==> config.mk <==
export PLATFORM = ihp-sg13g2
export DESIGN_NAME = time_uart_tx
export DESIGN_NICKNAME = d
export VERILOG_FILES = /design/src/rtl/time_uart_tx_pkg.sv /design/src/rtl/uart_tx_byte.sv /design/src/rtl/time_uart_tx.sv
export SDC_FILE = /design/constraint.sdc
export NUM_CORES = 1
export LEC_CHECK = 0
export ABC_AREA = 1
export ABC_CLOCK_PERIOD_IN_PS = 3300
export BUFFER_PORTS_ARGS = -buffer_cell sg13g2_buf_2
export CORE_ASPECT_RATIO = 1.25
export CORE_UTILIZATION = 57
export CTS_BUF_LIST = sg13g2_buf_2
export DETAILED_ROUTE_END_ITERATION = 6
export PLACE_DENSITY_LB_ADDON = 0.3
export SLEW_MARGIN = 20
export SYNTH_ARGS = -nofsm -noshare
export SYNTH_HDL_FRONTEND = slang
export SYNTH_SLANG_ARGS = --single-unit
==> constraint.sdc <==
create_clock -name CLK -period 3.3 [get_ports CLK]
set_input_delay 0.66 -clock CLK [delete_from_list [all_inputs] [get_ports CLK]]
set_output_delay 0.66 -clock CLK [all_outputs]
set_load 0.005 [all_outputs]
==> src/rtl/time_uart_tx_pkg.sv <==
// Shared definitions for the time-of-day UART transmitter: ASCII constants,
// message length, sequencer state encoding and the BCD digit formatter.
package time_uart_tx_pkg;

    localparam int unsigned MSG_LEN = 13;

    localparam logic [7:0] ASCII_ZERO  = 8'h30;
    localparam logic [7:0] ASCII_COLON = 8'h3A;
    localparam logic [7:0] ASCII_DOT   = 8'h2E;
    localparam logic [7:0] ASCII_CR    = 8'h0D;
    localparam logic [7:0] ASCII_LF    = 8'h0A;
    localparam logic [7:0] ASCII_QMARK = 8'h3F;

    typedef enum logic [1:0] {
        ST_IDLE  = 2'd0,
        ST_LOAD  = 2'd1,
        ST_SHIFT = 2'd2,
        ST_FIN   = 2'd3
    } state_t;

    // One BCD nibble to its ASCII digit; non-decimal nibbles print as '?'.
    function automatic logic [7:0] bcd_to_ascii(input logic [3:0] nib);
        if (nib <= 4'd9) begin
            return ASCII_ZERO + {4'd0, nib};
        end
        return ASCII_QMARK;
    endfunction

endpackage

==> src/rtl/uart_tx_byte.sv <==
// 8N1 byte serializer, LSB first, each bit held BAUD_DIV cycles.
// Ports:
//   CLK, RST  clock and synchronous active-high reset
//   DATA      byte to send, captured when LOAD and READY are both high
//   LOAD      request to start a frame with DATA
//   READY     high when idle or in the last cycle of the stop bit
//   TXD       serial line, idle high (registered)
module uart_tx_byte #(
    parameter int unsigned BAUD_DIV = 434
) (
    input  logic       CLK,
    input  logic       RST,
    input  logic [7:0] DATA,
    input  logic       LOAD,
    output logic       READY,
    output logic       TXD
);

    localparam logic [15:0] BAUD_LAST = 16'(BAUD_DIV - 1);
    localparam logic [3:0]  BIT_D7    = 4'd8;
    localparam logic [3:0]  BIT_STOP  = 4'd9;

    logic        active_q;
    logic [15:0] baud_q;
    logic [3:0]  bit_q;
    logic [7:0]  sh_q;
    logic        txd_q;
    logic        bit_end_c;

    // Bit index 0 is the start bit, 1..8 data bits, 9 the stop bit.
    always_comb begin
        bit_end_c = active_q && (baud_q == BAUD_LAST);
        READY     = !active_q || (bit_end_c && (bit_q == BIT_STOP));
    end

    always_ff @(posedge CLK) begin
        if (RST) begin
            active_q <= 1'b0;
            baud_q   <= '0;
            bit_q    <= '0;
            sh_q     <= '0;
            txd_q    <= 1'b1;
        end else if (LOAD && READY) begin
            // Loading in the last stop-bit cycle chains frames with no gap.
            active_q <= 1'b1;
            baud_q   <= '0;
            bit_q    <= '0;
            sh_q     <= DATA;
            txd_q    <= 1'b0;
        end else if (bit_end_c) begin
            baud_q <= '0;
            if (bit_q == BIT_STOP) begin
                active_q <= 1'b0;
                bit_q    <= '0;
                txd_q    <= 1'b1;
            end else begin
                bit_q <= bit_q + 4'd1;
                if (bit_q == BIT_D7) begin
                    txd_q <= 1'b1;
                end else begin
                    txd_q <= sh_q[0];
                    sh_q  <= {1'b0, sh_q[7:1]};
                end
            end
        end else if (active_q) begin
            baud_q <= baud_q + 16'd1;
        end
    end

    assign TXD = txd_q;

endmodule

==> src/rtl/time_uart_tx.sv <==
// Snapshots the BCD time word on SEND and transmits "HH:MM:SS.mm\r\n"
// over an 8N1 UART line.
// Ports:
//   CLK, RST  clock and synchronous active-high reset
//   TIME      {HH, MM, ss, mm}, two BCD digits per byte
//   SEND      single-cycle transmit request, ignored while BUSY
//   TXD       serial output, idle high
//   BUSY      high while a message is in progress
//   DONE      one-cycle pulse after the final stop bit
module time_uart_tx
    import time_uart_tx_pkg::*;
#(
    parameter int unsigned BAUD_DIV = 434
) (
    input  logic        CLK,
    input  logic        RST,
    input  logic [31:0] TIME,
    input  logic        SEND,
    output logic        TXD,
    output logic        BUSY,
    output logic        DONE
);

    localparam logic [3:0] IDX_LAST = 4'(MSG_LEN - 1);

    state_t      state_q;
    logic [31:0] snap_q;
    logic [3:0]  idx_q;
    logic        busy_q;
    logic        done_q;

    logic        accept_c;
    logic [3:0]  idx_next_c;
    logic        ser_load_c;
    logic [7:0]  ser_data_c;
    logic        ser_ready;

    // Character idx of the message for time word w.
    function automatic logic [7:0] char_at(input logic [31:0] w, input logic [3:0] idx);
        case (idx)
            4'd0:    return bcd_to_ascii(w[31:28]);
            4'd1:    return bcd_to_ascii(w[27:24]);
            4'd2:    return ASCII_COLON;
            4'd3:    return bcd_to_ascii(w[23:20]);
            4'd4:    return bcd_to_ascii(w[19:16]);
            4'd5:    return ASCII_COLON;
            4'd6:    return bcd_to_ascii(w[15:12]);
            4'd7:    return bcd_to_ascii(w[11:8]);
            4'd8:    return ASCII_DOT;
            4'd9:    return bcd_to_ascii(w[7:4]);
            4'd10:   return bcd_to_ascii(w[3:0]);
            4'd11:   return ASCII_CR;
            default: return ASCII_LF;
        endcase
    endfunction

    // Serializer handoff: the first char is formatted straight from TIME on
    // the accepting edge; later chars are loaded in the last stop-bit cycle.
    always_comb begin
        accept_c   = SEND && !busy_q;
        idx_next_c = idx_q + 4'd1;
        ser_load_c = accept_c ||
                     ((state_q == ST_SHIFT) && ser_ready && (idx_q != IDX_LAST));
        ser_data_c = accept_c ? char_at(TIME, 4'd0) : char_at(snap_q, idx_next_c);
    end

    // Sequencer: LOAD marks the cycle after a char was handed over.
    always_ff @(posedge CLK) begin
        if (RST) begin
            state_q <= ST_IDLE;
            snap_q  <= '0;
            idx_q   <= '0;
            busy_q  <= 1'b0;
            done_q  <= 1'b0;
        end else begin
            done_q <= 1'b0;
            case (state_q)
                ST_IDLE, ST_FIN: begin
                    if (accept_c) begin
                        snap_q  <= TIME;
                        idx_q   <= '0;
                        busy_q  <= 1'b1;
                        state_q <= ST_LOAD;
                    end else begin
                        state_q <= ST_IDLE;
                    end
                end
                ST_LOAD: begin
                    state_q <= ST_SHIFT;
                end
                ST_SHIFT: begin
                    if (ser_ready) begin
                        if (idx_q != IDX_LAST) begin
                            idx_q   <= idx_next_c;
                            state_q <= ST_LOAD;
                        end else begin
                            busy_q  <= 1'b0;
                            done_q  <= 1'b1;
                            state_q <= ST_FIN;
                        end
                    end
                end
                default: state_q <= ST_IDLE;
            endcase
        end
    end

    uart_tx_byte #(
        .BAUD_DIV(BAUD_DIV)
    ) u_ser (
        .CLK  (CLK),
        .RST  (RST),
        .DATA (ser_data_c),
        .LOAD (ser_load_c),
        .READY(ser_ready),
        .TXD  (TXD)
    );

    assign BUSY = busy_q;
    assign DONE = done_q;

endmodule
==> ihp-sg13g2_excerpts/config.mk <==
# From ihp-sg13g2/config.mk (excerpt)
# A value set with ?= is a default, which the design's own settings replace.
export DONT_USE_CELLS += \
sg13g2_lgcp_1 \
sg13g2_sighold \
sg13g2_slgcp_1 \
sg13g2_dfrbp_2
export IO_PLACER_V ?= Metal2
export IO_PLACER_H ?= Metal3
export MIN_ROUTING_LAYER    ?= Metal2
export MAX_ROUTING_LAYER    ?= Metal5
==> ihp-sg13g2_excerpts/tech.lef <==
# From ihp-sg13g2/lef/sg13g2_tech.lef (excerpt)
LAYER Metal2
  TYPE ROUTING ;
  DIRECTION VERTICAL ;
  PITCH 0.48 ;
  WIDTH 0.20 ;
END Metal2
LAYER Metal3
  TYPE ROUTING ;
  DIRECTION HORIZONTAL ;
  PITCH 0.42 ;
  WIDTH 0.20 ;
END Metal3
LAYER Metal4
  TYPE ROUTING ;
  DIRECTION VERTICAL ;
  PITCH 0.48 ;
  WIDTH 0.20 ;
END Metal4
LAYER Metal5
  TYPE ROUTING ;
  DIRECTION HORIZONTAL ;
  PITCH 0.42 ;
  WIDTH 0.20 ;
END Metal5
# From ihp-sg13g2/lef/sg13g2_stdcell.lef (excerpt)
SITE CoreSite
  CLASS CORE ;
  SIZE 0.48 BY 3.78 ;
END CoreSite
==> ihp-sg13g2_excerpts/setRC.tcl <==
# From ihp-sg13g2/setRC.tcl (excerpt)
# kohm/um and pF/um, for estimates until the routed wires are extracted.
set_layer_rc -layer Metal2 -resistance 2.53519E-03 -capacitance 1.69121E-04
set_layer_rc -layer Metal3 -resistance 1.54329E-03 -capacitance 1.82832E-04
set_layer_rc -layer Metal4 -resistance 6.31424E-04 -capacitance 1.66454E-04
set_layer_rc -layer Metal5 -resistance 6.84051E-04 -capacitance 8.57431E-05
set_wire_rc -signal -resistance 2.07259E-03 -capacitance 1.73072E-04
set_wire_rc -clock -resistance 2.48603E-03 -capacitance 1.44812E-04
==> ihp-sg13g2_excerpts/cells.lib <==
/* Excerpt of the cell library that the flow read, with its values unchanged. It holds, for a
   selection of cell families, the type with the most total area after synthesis of the first run.
   Some cells of the worst setup path after synthesis of the first run are included. Delay tables
   are given for some arcs of that path, cut to the rows and columns near its slews and loads.
   Everything else is left out. */
/* ihp-sg13g2/lib/sg13g2_stdcell_typ_1p20V_25C.lib */
library (sg13g2_stdcell_typ_1p20V_25C) {
  delay_model : table_lookup;
  capacitive_load_unit (1,pf);
  leakage_power_unit : "1pW";
  time_unit : "1ns";
  voltage_unit : "1V";
  nom_temperature : 25;
  nom_voltage : 1.2;
  operating_conditions (sg13g2_stdcell_typ_1p20V_25C) {
    process : 1;
    temperature : 25;
    voltage : 1.2;
  }
  lu_table_template (TIMING_DELAY_7x7ds1) {
    variable_1 : input_net_transition;
    variable_2 : total_output_net_capacitance;
  }
  cell (sg13g2_a21oi_1) {
    area : 9.072;
    cell_leakage_power : 114.477;
    pin (Y) {
      direction : "output";
      function : "!((A1*A2)+B1)";
    }
    pin (A1) {
      direction : "input";
      capacitance : 0.00301392;
    }
    pin (A2) {
      direction : "input";
      capacitance : 0.00304949;
    }
    pin (B1) {
      direction : "input";
      capacitance : 0.00287829;
    }
  }
  cell (sg13g2_buf_2) {
    area : 9.072;
    pin (X) {
      direction : "output";
      function : "A";
      timing () {
        related_pin : "A";
        timing_sense : positive_unate;
        timing_type : combinational;
        cell_fall (TIMING_DELAY_7x7ds1) {
          index_1 ("0.0186, 0.0966, 0.174");
          index_2 ("0.001, 0.0468, 0.078");
          values ( \
            "0.0610477, 0.122568, 0.157706", \
            "0.0973287, 0.160149, 0.195372", \
            "0.121182, 0.185907, 0.221283" \
          );
        }
      }
    }
    pin (A) {
      direction : "input";
      capacitance : 0.00261926;
    }
  }
  cell (sg13g2_dfrbpq_1) {
    area : 48.9888;
    cell_leakage_power : 510.516;
    pin (Q) {
      direction : "output";
      function : "IQ";
    }
    pin (CLK) {
      direction : "input";
      capacitance : 0.00276968;
    }
    pin (D) {
      direction : "input";
      capacitance : 0.00141962;
    }
    pin (RESET_B) {
      direction : "input";
      capacitance : 0.00508666;
    }
    ff (IQ,IQN) {
      clear : "RESET_B'";
      clocked_on : "CLK";
      next_state : "D";
    }
  }
  cell (sg13g2_inv_1) {
    area : 5.4432;
    cell_leakage_power : 63.0032;
    pin (Y) {
      direction : "output";
      function : "!(A)";
    }
    pin (A) {
      direction : "input";
      capacitance : 0.00286745;
    }
  }
  cell (sg13g2_inv_2) {
    area : 7.2576;
    pin (Y) {
      direction : "output";
      function : "!(A)";
      timing () {
        related_pin : "A";
        timing_sense : negative_unate;
        timing_type : combinational;
        cell_fall (TIMING_DELAY_7x7ds1) {
          index_1 ("0.0186, 0.0966, 0.174");
          index_2 ("0.001, 0.0468");
          values ( \
            "0.0173028, 0.0716669", \
            "0.0342181, 0.117249", \
            "0.0429622, 0.15119" \
          );
        }
      }
    }
    pin (A) {
      direction : "input";
      capacitance : 0.00567488;
    }
  }
  cell (sg13g2_nand2_1) {
    area : 7.2576;
    pin (Y) {
      direction : "output";
      function : "!(A*B)";
      timing () {
        related_pin : "B";
        timing_sense : negative_unate;
        timing_type : combinational;
        cell_fall (TIMING_DELAY_7x7ds1) {
          index_1 ("0.0186, 0.0966");
          index_2 ("0.001, 0.0234");
          values ( \
            "0.0350609, 0.128175", \
            "0.0596944, 0.16506" \
          );
        }
      }
    }
    pin (A) {
      direction : "input";
      capacitance : 0.00288593;
    }
    pin (B) {
      direction : "input";
      capacitance : 0.00297812;
    }
  }
  cell (sg13g2_nor2_1) {
    area : 7.2576;
    pin (Y) {
      direction : "output";
      function : "!(A+B)";
      timing () {
        related_pin : "B";
        timing_sense : negative_unate;
        timing_type : combinational;
        cell_rise (TIMING_DELAY_7x7ds1) {
          index_1 ("0.0186, 0.0966, 0.174");
          index_2 ("0.001, 0.0234");
          values ( \
            "0.0354437, 0.167884", \
            "0.0583183, 0.203188", \
            "0.0706742, 0.236449" \
          );
        }
      }
    }
    pin (A) {
      direction : "input";
      capacitance : 0.00304068;
    }
    pin (B) {
      direction : "input";
      capacitance : 0.00291906;
    }
  }
  cell (sg13g2_nor2b_1) {
    area : 9.072;
    pin (Y) {
      direction : "output";
      function : "!(A+!B_N)";
      timing () {
        related_pin : "B_N";
        timing_sense : positive_unate;
        timing_type : combinational;
        cell_fall (TIMING_DELAY_7x7ds1) {
          index_1 ("0.0186, 0.0966, 0.174");
          index_2 ("0.001, 0.0234, 0.039");
          values ( \
            "0.0589287, 0.112919, 0.147915", \
            "0.0923238, 0.147495, 0.182569", \
            "0.113054, 0.169206, 0.204346" \
          );
        }
      }
    }
    pin (A) {
      direction : "input";
      capacitance : 0.00292348;
    }
    pin (B_N) {
      direction : "input";
      capacitance : 0.00226593;
    }
  }
  cell (sg13g2_nor3_1) {
    area : 9.072;
    pin (Y) {
      direction : "output";
      function : "!(A+B+C)";
      timing () {
        related_pin : "C";
        timing_sense : negative_unate;
        timing_type : combinational;
        cell_rise (TIMING_DELAY_7x7ds1) {
          index_1 ("0.0186, 0.0966");
          index_2 ("0.001, 0.0234");
          values ( \
            "0.05497, 0.255903", \
            "0.079928, 0.28532" \
          );
        }
      }
    }
    pin (A) {
      direction : "input";
      capacitance : 0.00301098;
    }
    pin (B) {
      direction : "input";
      capacitance : 0.00302226;
    }
    pin (C) {
      direction : "input";
      capacitance : 0.00289876;
    }
  }
  cell (sg13g2_o21ai_1) {
    area : 9.072;
    cell_leakage_power : 126.64;
    pin (Y) {
      direction : "output";
      function : "!((A1+A2)*B1)";
    }
    pin (A1) {
      direction : "input";
      capacitance : 0.00337155;
    }
    pin (A2) {
      direction : "input";
      capacitance : 0.0033406;
    }
    pin (B1) {
      direction : "input";
      capacitance : 0.00320963;
    }
  }
}
# == Yosys cells after proc, flatten, opt, wreduce, memory -nomap -nowiden ==
# Cells that the tools add are included.
# op_classes
addsub,12
n_eq_ne,24
mul,0
div,0
shifts,0
magnitude_cmp,9
mux,62
reduce_logical,25
bitwise_logic,2
# ops
operator,count
8-bit two-way mux,23
8-bit case mux with 11 select lines,1
"6-bit by 4-bit adder with 7-bit output, first input constant",9
"4-bit less-or-equal comparator, second input constant",9
1-bit two-way mux,29
"4-bit == test, second input constant",6
"16-bit by 1-bit adder with 16-bit output, second input constant",1
"16-bit by 9-bit == test with 1-bit output, second input constant",1
"4-bit by 3-bit == test with 1-bit output, second input constant",4
4-bit two-way mux,4
"4-bit by 1-bit adder with 4-bit output, second input constant",2
"4-bit by 2-bit == test with 1-bit output, second input constant",2
4-bit case mux with 2 select lines,1
4-bit AND reduction,2
1-bit logical AND,6
"2-bit by 1-bit inequality test with 1-bit output, second input constant",3
"2-bit inequality test, second input constant",3
2-bit case mux with 3 select lines,1
2-bit nonzero test,3
2-bit OR reduction,3
3-bit OR reduction,2
"2-bit == test, second input constant",2
"4-bit by 1-bit == test with 1-bit output, second input constant",1
4-bit logical NOT,1
10 further kinds,15
# totals
in_bits,35
latchBits,0
mem_count,0
ram_bits,0
regBits,70
output_inout_bits,3
mem_bits_ro,0

# == Logic depth before layout (Yosys ltp) ==
# Gate-level depths: netlist of the first run.
# logic_depth
ltp_word,10
mapped_depth,12

# == Cells and area by module ==
# Synthesis of the first run repeated with hierarchy kept, for this count alone.
# unflattened
cells_unflattened,491
area_unflattened_um2,7029.0
# modules_own_cells
mod,seq_area_each_um2,area_per_inst_um2,n_inst,cells_per_inst
time_uart_tx,1959.6,4218.5,1,301
uart_tx_byte,1469.7,2810.5,1,190

# == Worst setup path after synthesis of the first run ==
# No wires, ideal clock.
# synth_path
kind,input port to flip-flop
startpoint,input SEND
endpoint,register u_ser.baud_q[10]
cell_stages,9
t_required_ns,3.170
setup_slack_ns,1.759
n_path_buf,1
t_arrival_ns,1.411
cell_sequence,nor2b_1 > inv_1 > nand2_1 > nand2_2 > nand2_2 > nor2_1 > inv_2 > buf_2 > nor3_1
# synth_between
elab_chain_cells,4
# synth_lines
item,line,text
start: declaration,time_uart_tx.sv:18,"input logic SEND,"
1-bit logical AND,time_uart_tx.sv:60,accept_c = SEND && !busy_q;
1-bit logical OR,time_uart_tx.sv:62,ser_load_c = accept_c ||
1-bit logical AND,uart_tx_byte.sv:43,end else if (LOAD && READY) begin
3-bit OR reduction (no line),-,
end signal: assignment,uart_tx_byte.sv:66,baud_q <= baud_q + 16'd1;
end: declaration,uart_tx_byte.sv:24,logic [15:0] baud_q;
# Every way passes these cells.
# A chain may end at the register's enable or synchronous reset.

# == Worst setup path after layout of the first run ==
# layout_path
startpoint,register u_ser.active_q
endpoint,register u_ser.baud_q[2]
# layout_between
elab_chain_cells,8
# layout_lines
item,line,text
start: declaration,uart_tx_byte.sv:23,logic active_q;
start signal: assignment,uart_tx_byte.sv:38,active_q <= 1'b0;
start signal: assignment,uart_tx_byte.sv:45,active_q <= 1'b1;
start signal: assignment,uart_tx_byte.sv:53,active_q <= 1'b0;
1-bit logical AND,uart_tx_byte.sv:32,bit_end_c = active_q && (baud_q == BAUD_LAST);
1-bit logical AND,uart_tx_byte.sv:33,READY = !active_q || (bit_end_c && (bit_q == BIT_STOP));
1-bit logical OR,uart_tx_byte.sv:33,
1-bit logical AND (2 in a row),time_uart_tx.sv:63,((state_q == ST_SHIFT) && ser_ready && (idx_q != IDX_LAST));
1-bit logical OR,time_uart_tx.sv:62,
1-bit logical AND,uart_tx_byte.sv:43,
3-bit OR reduction (no line),-,
# Several ways; a longest one is shown, not always the timed one.

# == The excerpt's cells in the synthesized netlist of the first run ==
# synth_cell_usage
lib_cell,count,total_area_um2
dfrbpq_1,68,3331.2
o21ai_1,66,598.8
a21oi_1,58,526.2
inv_1,71,386.5
nor2_1,53,384.7
nor3_1,29,263.1
nand2_1,32,232.2
nor2b_1,7,63.5
buf_2,2,18.1
inv_2,1,7.3
types not in the excerpt (16),68,694.8
all cells,455,6506.4

# == Worst setup path after synthesis of the first run, arc by arc ==
# No wires, ideal clock.
# synth_launch
kind,input port to flip-flop
input_arrival_ns,0.6600
# synth_arcs
lib_cell,arc,edge_in_out,in_slew_ns,load_cap_pF,cell_delay_ns
nor2b_1,B_N->Y,fall->fall,0.0000,0.0150,0.0846
inv_1,A->Y,fall->rise,0.0590,0.0182,0.0890
nand2_1,B->Y,rise->fall,0.0859,0.0055,0.0770
nand2_2,B->Y,fall->rise,0.0500,0.0208,0.0661
nand2_2,A->Y,rise->fall,0.0670,0.0142,0.0733
nor2_1,B->Y,fall->rise,0.0612,0.0122,0.1174
inv_2,A->Y,rise->fall,0.1222,0.0139,0.0628
buf_2,A->X,fall->fall,0.0445,0.0282,0.1099
nor3_1,C->Y,fall->rise,0.0556,0.0014,0.0705
# synth_path_end
t_arrival_ns,1.4107
t_required_ns,3.1700
setup_slack_ns,1.7593

==> out/summary.md, run 1 <==
- **result of the run** complete, but fails checks
- **violated checks** fanout limit
- **post-route standard cell area excluding fillers** 7590 um^2
- **cell type with the largest total area after synthesis** dfrbpq_1
- **total power density per cell area** 224 nW/um^2
- **total wirelength of the detailed-routed design** 11.4 mm
- **most numerous cell in the Yosys netlist** inv_1
- **instance area at placement** 7370 um^2
- **count of cells resized by post-cts repair** 0
- **area of the core** 11100 um^2
- **relative area change from synthesis to final layout** 16.6%
- **Mapped Avg Cell Area** 14.3 um^2
- **CTS buffer count** 17
- **number of antenna violations at the first check in global routing** 0
- **tap cell instance count** 0
- **critical path endpoint category** flip-flop
- **total overflow reported by the global router** 0
- **crit start category** flip-flop
- **via count of the first global-routing pass** 3185
- **commonest cells in the netlist** inv_1, dfrbpq_1, o21ai_1
- **overall die width** 131 um
- **number of setup buffers added after CTS** 0
- **largest net degree at the start of global routing** 17
- **Clock Skew** 0.00964 ns
- **Nets** 619
- **CTS clock-pin slew for the worst setup and hold paths** 0.06 ns
- **number of routed nets with antenna violations** 0
- **Final Setup Violations** 0
- **hold buffers post-CTS** 0
- **clock tree sinks** 68
- **proportion of netlist area held by the largest area contributor** 0.512
- **die extent in y** 154 um
- **overall routing resource usage** 0.0822
- **TritonCTS clock tree** built
- **pins over their fanout limit** 1
- **number of placement rows** 31
- **Post-route DRC** 0
- **drt initial violations** 206
- **final critical-path required period** 1.74 ns
- **ant diodes** 0
- **path class of the lowest-slack min-delay path** flip-flop to flip-flop
- **Metal4 layer usage reported by global route** 0.00946
- **final worst path period share** 0.528
- **Total Negative Setup Slacks** 0 ns
- **number of ports placed on the die boundary** 38
- **routability cong.** 0.491
- **# port buffers** 37
- **start-to-end type of the worst setup path** flip-flop to flip-flop
- **routed wire length per instance** 19.2 um
- **fin util** 0.681
- **synthesized flop and latch total** 68
- **cell types with the largest area share after synthesis** dfrbpq_1, o21ai_1, a21oi_1
- **fraction of layout cells with a size suffix above 1** 0.108
- **Metal2 usage in global routing** 0.237
- **global-route wire length before repair** 18.7 mm
- **number of vias per cell after detailed routing** 5.58
- **total vias in the final route** 3317
- **CTS H-tree depth** 4
- **P_leak** 248 nW
- **global-route track usage on Metal3** 0.103
- **detailed placement HPWL** 9.16 mm
- **headroom to the max-slew limit** 0.856
- **insertion delay to the later sink of the worst-skew pair** 0.33 ns
- **root buffer cell** buf_2
- **biggest fanout along the worst timing path** 8
- **Mapped Area** 6510 um^2
- **starting utilization of the core area** 0.584
- **register area share after synthesis** 0.512
- **most instantiated flip-flop cell in the synthesis netlist** dfrbpq_1
- **transition time at the pin with the least slew margin** 0.362 ns
- **largest buffer count on any clock path** 2
- **gate count after technology mapping** 455
- **gr busiest metal** Metal2
- **required arrival time at the worst endpoint** 3.50 ns
- **yosys synthesis warning count** 1
- **max-cap violation count** 0
- **arrival time worst endpoint** 1.95 ns
- **f_max** 0.574 GHz
- **die footprint** 20200 um^2
- **number of different library cells in the post-synthesis netlist** 26
- **setup repair after global routing missed its margin** false
- **detailed-routing iteration count for the pre-antenna-repair pass** 4
- **Peak VDD IR** 0.00224 V
- **Slew Viols, Final** 0
- **count of final hold-check violations** 0
## stage by stage
stage                     hold slack (ns)  setup slack, ns  total power [mW]  std cells
after floorplan                     0.267             1.76              1.35        522
after global placement              0.281             1.45              1.40        565
after detailed placement            0.288             1.39              1.41        565
after CTS                           0.304             1.52              1.70        594
after global routing                0.320             1.29              1.77        594
final                               0.302             1.56              1.70        594
## sequential cells by signal, indices dropped and copies added, names as in the netlist
| name | cells |
|---|---|
| snap_q | 32 |
| u_ser.baud_q | 16 |
| u_ser.sh_q | 6 |
| idx_q | 4 |
| u_ser.bit_q | 4 |
| state_q | 2 |
| BUSY | 1 |
| DONE | 1 |
| u_ser.TXD | 1 |
| u_ser.active_q | 1 |
## area by class of cell
cell class | count | area [um^2]
clock buffers | 17 | 154
flip-flops and latches | 68 | 3330
multi-input cells | 299 | 2660
clock inverters | 12 | 65.3
fillers | 577 | 3550
repair buffers | 58 | 488
inverters | 72 | 394
tie cells | 68 | 494
## cell families (layout without fill, tap and decap cells)
family                    Yosys count  count (layout)  share of synthesized area
AOI/OAI and AO/OA                 127             127                      0.178
xor gates and xnor gates            5               5                     0.0112
buffers and inverters              87             159                     0.0778
DFF                                68              68                      0.512
other                               1              68                    0.00112
and+or+nand+nor                   167             167                      0.220
## per-layer routing
metal | wire length (um) | vias up
Metal4 | 1030 | 5
Metal5 | 12 | -
Metal1 | - | 1757
Metal3 | 4140 | 137
Metal2 | 6220 | 1418
## report_power, final
group	internal [mW]	switching, mW	total [mW]
clock	0.111	0.192	0.303
sequential	1.19	0.0233	1.22
combinational	0.0618	0.115	0.177
total	1.37	0.331	1.70
## worst paths after layout
kind	from	end	slack, ns	depth (start not counted)
setup / recovery	u_ser.active_q$_SDFFE_PP0P_	u_ser.baud_q[2]$_SDFFE_PP0P_	1.56	11
hold / removal	snap_q[28]$_SDFFE_PP0P_	snap_q[28]$_SDFFE_PP0P_	0.30	2
setup reg to reg	u_ser.active_q$_SDFFE_PP0P_	u_ser.baud_q[2]$_SDFFE_PP0P_	1.56	11
hold reg to reg	snap_q[28]$_SDFFE_PP0P_	snap_q[28]$_SDFFE_PP0P_	0.30	2
## worst max-delay path, stage by stage, from the launching register on
cell and delay [ns]:
dfrbpq_1 0.21, nand2_2 0.09, nor4_1 0.25, and2_1 0.14, nand4_1 0.15, nand2_1 0.17
nand2_2 0.13, nand2_2 0.09, nor2_1 0.08, inv_2 0.08, buf_1 0.18, nor3_1 0.07
## cell usage in the layout (no fill, tap or decap)
cell,n
a21o_1,1
buf_2,54
or2_1,1
a22oi_1,2
tiehi,68
dfrbpq_1,68
a21oi_1,58
nor2b_1,7
buf_1,21
nand3b_1,2
nor4_1,2
nand4_1,13
nand2_1,32
nand2b_1,5
xor2_1,1
nand2_2,5
inv_1,83
nor3_2,3
nand3_1,12
nor2b_2,1
and2_1,2
o21ai_1,66
nor3_1,29
nor2_1,53
xnor2_1,4
inv_2,1
No activity file was read; power rests on OpenSTA's default activity.
==> run 2: changes to the inputs <==
--- a/config.mk
+++ b/config.mk
@@ -5,8 +5,8 @@
 export SDC_FILE = /design/constraint.sdc
 export NUM_CORES = 1
 export LEC_CHECK = 0
-export ABC_AREA = 1
-export ABC_CLOCK_PERIOD_IN_PS = 3300
+export ABC_AREA = 0
+export ABC_CLOCK_PERIOD_IN_PS = 1800
 export BUFFER_PORTS_ARGS = -buffer_cell sg13g2_buf_2
 export CORE_ASPECT_RATIO = 1.25
 export CORE_UTILIZATION = 57
==> constraint.sdc (replaced) <==
create_clock -name CLK -period 1.8 [get_ports CLK]
set_input_delay 0.36 -clock CLK [delete_from_list [all_inputs] [get_ports CLK]]
set_output_delay 0.36 -clock CLK [all_outputs]
set_load 0.005 [all_outputs]
==> run 2 against run 1 <==
  * Critical endpoint is now u_ser.bit_q[3]$_SDFFE_PP0P_
  * Total power rose by 78%
  * Maximum frequency rose by 21%
  * Largest power group unchanged
  * Largest cell class unchanged
  * The flow still finishes with violations (fanout limit)
  * Cell count rose by 2.2%
==> out/summary.md, run 2 <==
- **worst-path cell chain** nor2_1 -> nand3_1 -> a21o_1 -> o21ai_1 -> nand2_1 -> a21oi_1
- **Worst R2R Path Depth** 6
- **largest reg by FF count** snap_q
- **cell type with the largest total area after synthesis** dfrbpq_1
- **area of the core** 11900 um^2
- **final hold slack** 0.197 ns
- **Final Setup Violations** 0
- **global-route wire length before repair** 20.8 mm
- **Routed Metal4 length** 913 um
- **crit start category** flip-flop
- **Design Power** 3.02 mW
- **Mapped Area** 6990 um^2
- **tap cell instance count** 0
- **cell types with the largest area share after synthesis** dfrbpq_1, nand2_1, a21oi_1
- **routability cong.** 0.474
- **synthesized-area fraction occupied by and/or/nand/nor cells** 0.239
- **largest net degree at the start of global routing** 17
- **number of different library cells in the post-synthesis netlist** 33
- **CTS H-tree depth** 4
- **critical path endpoint category** flip-flop
- **xor-xnor portion of the synthesized cell area** 0.0394
- **via count of the first global-routing pass** 3463
- **routed wire length per instance** 20.7 um
- **hold buffers post-CTS** 0
- **P_leak** 263 nW
- **synthesized flop and latch total** 68
- **proportion of netlist area held by the largest area contributor** 0.476
- **register area share after synthesis** 0.476
- **fin util** 0.674
- **path class of the lowest-slack min-delay path** input pin to flip-flop
- **number of placement rows** 32
- **TritonCTS clock tree** built
- **top library cells by usage in the layout, fill and taps aside** nand2_1, dfrbpq_1, tiehi, a21oi_1, buf_2
- **start-to-end type of the worst setup path** flip-flop to flip-flop
- **overall die width** 134 um
- **most numerous cell in the Yosys netlist** nand2_1
- **CTS buffer count** 17
- **drt initial violations** 246
- **number of cells on the critical path** 6
- **pins over their fanout limit** 1
- **# port buffers** 37
- **Post-route DRC** 0
- **area of combinational cells with multiple inputs** 3290 um^2
- **portion of netlist area occupied by mux cells** 0.0182
- **headroom to the max-slew limit** 0.869
- **Filler Cells Inserted** 642
- **total vias in the final route** 3505
- **die footprint** 21300 um^2
- **critical path's top delay family** simple AND/OR/NAND/NOR gates
- **biggest fanout along the worst timing path** 6
- **post-route standard cell area excluding fillers** 8030 um^2
- **result of the run** complete, but fails checks
- **detailed-routing iteration count for the pre-antenna-repair pass** 4
- **Metal3 Routed Length** 4.29 mm
- **flip-flop count of the largest register, all copies and words added** 32
- **total power density per cell area** 377 nW/um^2
- **Peak VDD IR** 0.00333 V
- **detailed placement HPWL** 9.96 mm
- **post-route Metal2 wirelength** 7.34 mm
- **violated checks** fanout limit
- **final critical-path required period** 1.44 ns
- **post-layout worst setup margin** 0.359 ns
- **gate count after technology mapping** 469
- **max-cap violation count** 0
- **number of vias per cell after detailed routing** 5.77
- **clock tree sinks** 68
- **count of cells resized by post-cts repair** 0
- **die extent in y** 159 um
- **area fraction in compound gates after synthesis** 0.173
- **setup repair after global routing missed its margin** false
- **number of ports placed on the die boundary** 38
- **root buffer cell** buf_2
- **overall routing resource usage** 0.0853
- **number of antenna violations at the first check in global routing** 0
- **Total Negative Setup Slacks** 0 ns
- **number of setup buffers added after CTS** 0
- **Slew Viols, Final** 0
- **transition time at the pin with the least slew margin** 0.330 ns
- **commonest cells in the netlist** nand2_1, dfrbpq_1, a21oi_1
- **Mapped Avg Cell Area** 14.9 um^2
- **count of final hold-check violations** 0
- **Clock Skew** 0.0102 ns
- **largest buffer count on any clock path** 2
- **arrival time worst endpoint** 1.64 ns
- **fraction of layout cells with a size suffix above 1** 0.105
- **most instantiated flip-flop cell in the synthesis netlist** dfrbpq_1
- **CTS clock-pin slew for the worst setup and hold paths** 0.07 ns
- **f_max** 0.694 GHz
- **yosys synthesis warning count** 1
- **longest individual stage delay on the worst path** 0.26 ns
- **worst-case setup slack after placement** 0.264 ns
- **insertion delay to the later sink of the worst-skew pair** 0.33 ns
- **Cell Count Post-Placement** 578
- **most frequent standard cell in the layout excluding fill and tap cells** nand2_1
- **highest-delay cell along the critical path** nand3_1
- **ant diodes** 0
- **non-filler cells in the finished layout** 607
- **number of routed nets with antenna violations** 0
- **Top Registers** snap_q (32), u_ser.baud_q (16), u_ser.sh_q (6)
- **required arrival time at the worst endpoint** 1.99 ns
- **starting utilization of the core area** 0.588
- **main combinational cell family by area after synthesis** simple AND/OR/NAND/NOR gates
- **relative area change from synthesis to final layout** 14.8%
- **final worst path period share** 0.800
- **total overflow reported by the global router** 0
- **Nets** 632
- **number of stages on the worst hold path** 3
- **instance area at placement** 7810 um^2
- **total wirelength of the detailed-routed design** 12.5 mm
- **Worst Path Buf+Inv** 0
- **area of all sequential standard cells** 3330 um^2
==> run 2: cell types whose count changed after synthesis, sizes merged, moves of 9 or more <==
cell	change
nand2	+54
nor2	-12
inv	-52
buf	+14
nor3	-24
a21oi	+10
nand4	-9
o21ai	-29
==> run 2: area by class of cell <==
class,instances,share of cell area
multi-input combinational,351,0.410
clock inverter,12,0.00814
clock buffer,17,0.0192
tie,68,0.0615
timing repair buffer,71,0.0730
inverter,20,0.0136
sequential,68,0.415
==> run 2: worst paths after layout <==
kind	slack, ns	endpoint	start
worst min register to register	0.30	snap_q[24]$_SDFFE_PP0P_	snap_q[24]$_SDFFE_PP0P_
worst max register to register	0.36	u_ser.bit_q[3]$_SDFFE_PP0P_	idx_q[1]$_SDFFE_PP0P_
worst min-delay path	0.20	snap_q[0]$_SDFFE_PP0P_	TIME[0]
worst max-delay path	0.36	u_ser.bit_q[3]$_SDFFE_PP0P_	idx_q[1]$_SDFFE_PP0P_
==> run 2: power by group <==
group          switching (mW)  total (mW)  internal, mW
Combinational           0.176       0.289         0.112
Sequential             0.0466        2.18          2.14
Clock                   0.349       0.552         0.203
==> run 2: cells by family after synthesis <==
group                     count (synthesis)
and+or+nand+nor                         202
AOI/OAI and AO/OA                       123
DFF                                      68
buffers and inverters                    49
xor gates and xnor gates                 19
muxes                                     7
other                                     1
==> run 2: layer usage <==
metal | global-route usage | share of wire | vias up
Metal5 | 0 | 0.00048 | -
Metal4 | 0.0126 | 0.073 | 2
Metal3 | 0.104 | 0.34 | 145
Metal2 | 0.240 | 0.58 | 1526
Metal1 | - | - | 1832
==> run 2: worst register-to-register path: cells and delay by family, from the launching register on <==
| family | cells | stage delay (ns) |
|---|---|---|
| AND/OR/NAND/NOR | 3 | 0.62 |
| AO/OA/AOI/OAI | 3 | 0.45 |
| flip-flops | 1 | 0.24 |
==> run 3: changes to the inputs <==
--- a/config.mk
+++ b/config.mk
@@ -6,7 +6,7 @@
 export NUM_CORES = 1
 export LEC_CHECK = 0
 export ABC_AREA = 0
-export ABC_CLOCK_PERIOD_IN_PS = 1800
+export ABC_CLOCK_PERIOD_IN_PS = 1400
 export BUFFER_PORTS_ARGS = -buffer_cell sg13g2_buf_2
 export CORE_ASPECT_RATIO = 1.25
 export CORE_UTILIZATION = 57
==> constraint.sdc (replaced) <==
create_clock -name CLK -period 1.4 [get_ports CLK]
set_input_delay 0.28 -clock CLK [delete_from_list [all_inputs] [get_ports CLK]]
set_output_delay 0.28 -clock CLK [all_outputs]
set_load 0.005 [all_outputs]
==> run 3 against run 2 <==
  * The flow still finishes with violations (fanout limit)
  * Clock power rose by 31%
  * Cell count rose by 2.8%
  * Maximum frequency rose by 7.6%
  * Flip-flop and latch count did not move
  * Via count rose by 1.8%
  * Total power rose by 30%
  * Clock skew rose by 0.011 ns
  * Non-clock buffer count rose by 17
  * Highest routed layer is now Metal4
==> out/summary.md, run 3 (synthesis results as in run 2) <==
- **violated checks** fanout limit
- **top library cells by usage in the layout, fill and taps aside** nand2_1, dfrbpq_1, tiehi, a21oi_1, buf_2
- **area of combinational cells with multiple inputs** 3330 um^2
- **CTS buffer count** 17
- **critical path endpoint category** flip-flop
- **f_max** 0.747 GHz
- **highest-delay cell along the critical path** dfrbpq_1
- **clock tree sinks** 68
- **number of antenna violations at the first check in global routing** 0
- **post-route Metal2 wirelength** 7.60 mm
- **path class of the lowest-slack min-delay path** input pin to flip-flop
- **largest reg by FF count** snap_q
- **worst-path cell chain** and2_1 -> nand4_1 -> buf_2 -> nor3_2 -> buf_4 -> mux2_1 -> o21ai_1 -> a21oi_2
- **overall die width** 134 um
- **Total Negative Setup Slacks** 0 ns
- **max-cap violation count** 0
- **Slew Viols, Final** 0
- **Top Registers** snap_q (32), u_ser.baud_q (16), u_ser.sh_q (6)
- **hold endpoint** snap_q[3]$_SDFFE_PP0P_
- **Final Setup Violations** 0
- **FF-to-FF setup slack** 0.06 ns
- **largest buffer count on any clock path** 2
- **most frequent standard cell in the layout excluding fill and tap cells** nand2_1
- **worst flop-to-flop path startpoint** u_ser.baud_q[0]$_SDFFE_PP0P_
- **die footprint** 21300 um^2
- **CTS clock-pin slew for the worst setup and hold paths** 0.08 ns
- **CTS H-tree depth** 4
- **largest net degree at the start of global routing** 17
- **Post-route DRC** 0
- **Nets** 649
- **die extent in y** 159 um
- **source of the worst hold timing path** TIME[3]
- **final critical-path required period** 1.34 ns
- **total overflow reported by the global router** 0
- **Worst R2R Path Depth** 8
- **Metal3 Routed Length** 4.45 mm
- **TritonCTS clock tree** built
- **flip-flop count of the largest register, all copies and words added** 32
- **detailed placement HPWL** 10.1 mm
- **crit start category** flip-flop
- **transition time at the pin with the least slew margin** 0.262 ns
- **number of ports placed on the die boundary** 38
- **area of the core** 11900 um^2
- **number of vias per cell after detailed routing** 5.72
- **critical path's top delay family** simple AND/OR/NAND/NOR gates
- **Clock Skew** 0.0216 ns
- **fraction of layout cells with a size suffix above 1** 0.122
- **routed wire length per instance** 20.7 um
- **insertion delay to the later sink of the worst-skew pair** 0.34 ns
- **pins over their fanout limit** 1
- **number of placement rows** 32
- **total vias in the final route** 3569
- **tap cell instance count** 0
- **worst reg2reg path endpoint** u_ser.sh_q[3]$_SDFFE_PP0P_
- **Peak VDD IR** 0.00416 V
- **via count of the first global-routing pass** 3512
- **drt initial violations** 274
- **post-layout worst setup margin** 0.0606 ns
- **Worst Path Buf+Inv** 2
- **result of the run** complete, but fails checks
- **setup repair after global routing missed its margin** true
- **arrival time worst endpoint** 1.55 ns
- **ant diodes** 0
- **total power density per cell area** 477 nW/um^2
- **hold buffers post-CTS** 0
- **root buffer cell** buf_2
- **number of stages on the worst hold path** 3
- **required arrival time at the worst endpoint** 1.61 ns
- **detailed-routing iteration count for the pre-antenna-repair pass** 5
- **routability cong.** 0.474
- **Routed Metal4 length** 853 um
- **count of final hold-check violations** 0
- **area of all sequential standard cells** 3330 um^2
- **longest individual stage delay on the worst path** 0.23 ns
- **relative area change from synthesis to final layout** 17.7%
- **starting utilization of the core area** 0.588
- **start-to-end type of the worst setup path** flip-flop to flip-flop
- **headroom to the max-slew limit** 0.896
- **worst-case setup slack after placement** 0.0479 ns
- **P_leak** 256 nW
- **final worst path period share** 0.957
- **total wirelength of the detailed-routed design** 12.9 mm
- **non-filler cells in the finished layout** 624
- **global-route wire length before repair** 20.9 mm
- **Filler Cells Inserted** 624
- **number of routed nets with antenna violations** 0
- **overall routing resource usage** 0.0859
- **biggest fanout along the worst timing path** 7
- **# port buffers** 37
- **Cell Count Post-Placement** 588
## run 3: worst max-delay path by stage
stage,startpoint,slack (ns),endpoint,cells past startpoint
finish,u_ser.baud_q[0]$_SDFFE_PP0P_,0.06,u_ser.sh_q[3]$_SDFFE_PP0P_,8
CTS,u_ser.baud_q[7]$_SDFFE_PP0P_,0.02,u_ser.sh_q[3]$_SDFFE_PP0P_,7
floorplan,u_ser.active_q$_SDFFE_PP0P_,0.1,u_ser.sh_q[0]$_SDFFE_PP0P_,8
global route,u_ser.baud_q[1]$_SDFFE_PP0P_,-0.03,u_ser.baud_q[10]$_SDFFE_PP0P_,7
global placement,u_ser.baud_q[7]$_SDFFE_PP0P_,0.11,u_ser.sh_q[2]$_SDFFE_PP0P_,7
detailed placement,u_ser.baud_q[7]$_SDFFE_PP0P_,0.05,u_ser.sh_q[3]$_SDFFE_PP0P_,7
## run 3: area by class of cell
class,instances,share of cell area
sequential,68,0.405
clock inverter,12,0.00794
clock buffer,17,0.0187
timing repair buffer,88,0.0908
multi-input combinational,351,0.404
inverter,20,0.0132
tie,68,0.0600
## run 3: what timing repair did
item | in CTS | in global routing
endpoints found under the hold margin | 0 | 0
setup buffers | 0 | 7
endpoints found under the setup margin | 0 | 12
resized for setup | 0 | 6
## run 3: per-layer routing
layer / track usage / vias to the layer above / part of all wire
Metal2: 0.244 / 1557 / 0.59
Metal1: - / 1868 / -
Metal4: 0.00511 / 0 / 0.066
Metal3: 0.109 / 144 / 0.34
Metal5: 0 / - / 0
## run 3: power by group
group          total (mW)  internal, mW  switching, mW
Clock               0.723         0.262          0.461
Combinational       0.397         0.164          0.233
Sequential           2.80          2.75         0.0578
## run 3: metrics by stage
stage	area, um^2	hold slack (ns)	util	total power [mW]
finish	8230	0.103	0.691	3.92
global route	8230	0.0541	0.691	4.08
CTS	8130	0.0801	0.683	3.93
detailed placement	7910	0.293	0.664	3.23
global placement	7890	0.287	0.663	3.22
floorplan	7480	0.275	-	3.09
## run 3: worst register-to-register path, delay by kind of cell, from the launching register on
kind / cells / stage delay (ns)
and+or+nand+nor: 3 / 0.37
buffers and inverters: 2 / 0.25
DFF: 1 / 0.23
AOI/OAI and AO/OA: 2 / 0.19
muxes: 1 / 0.18
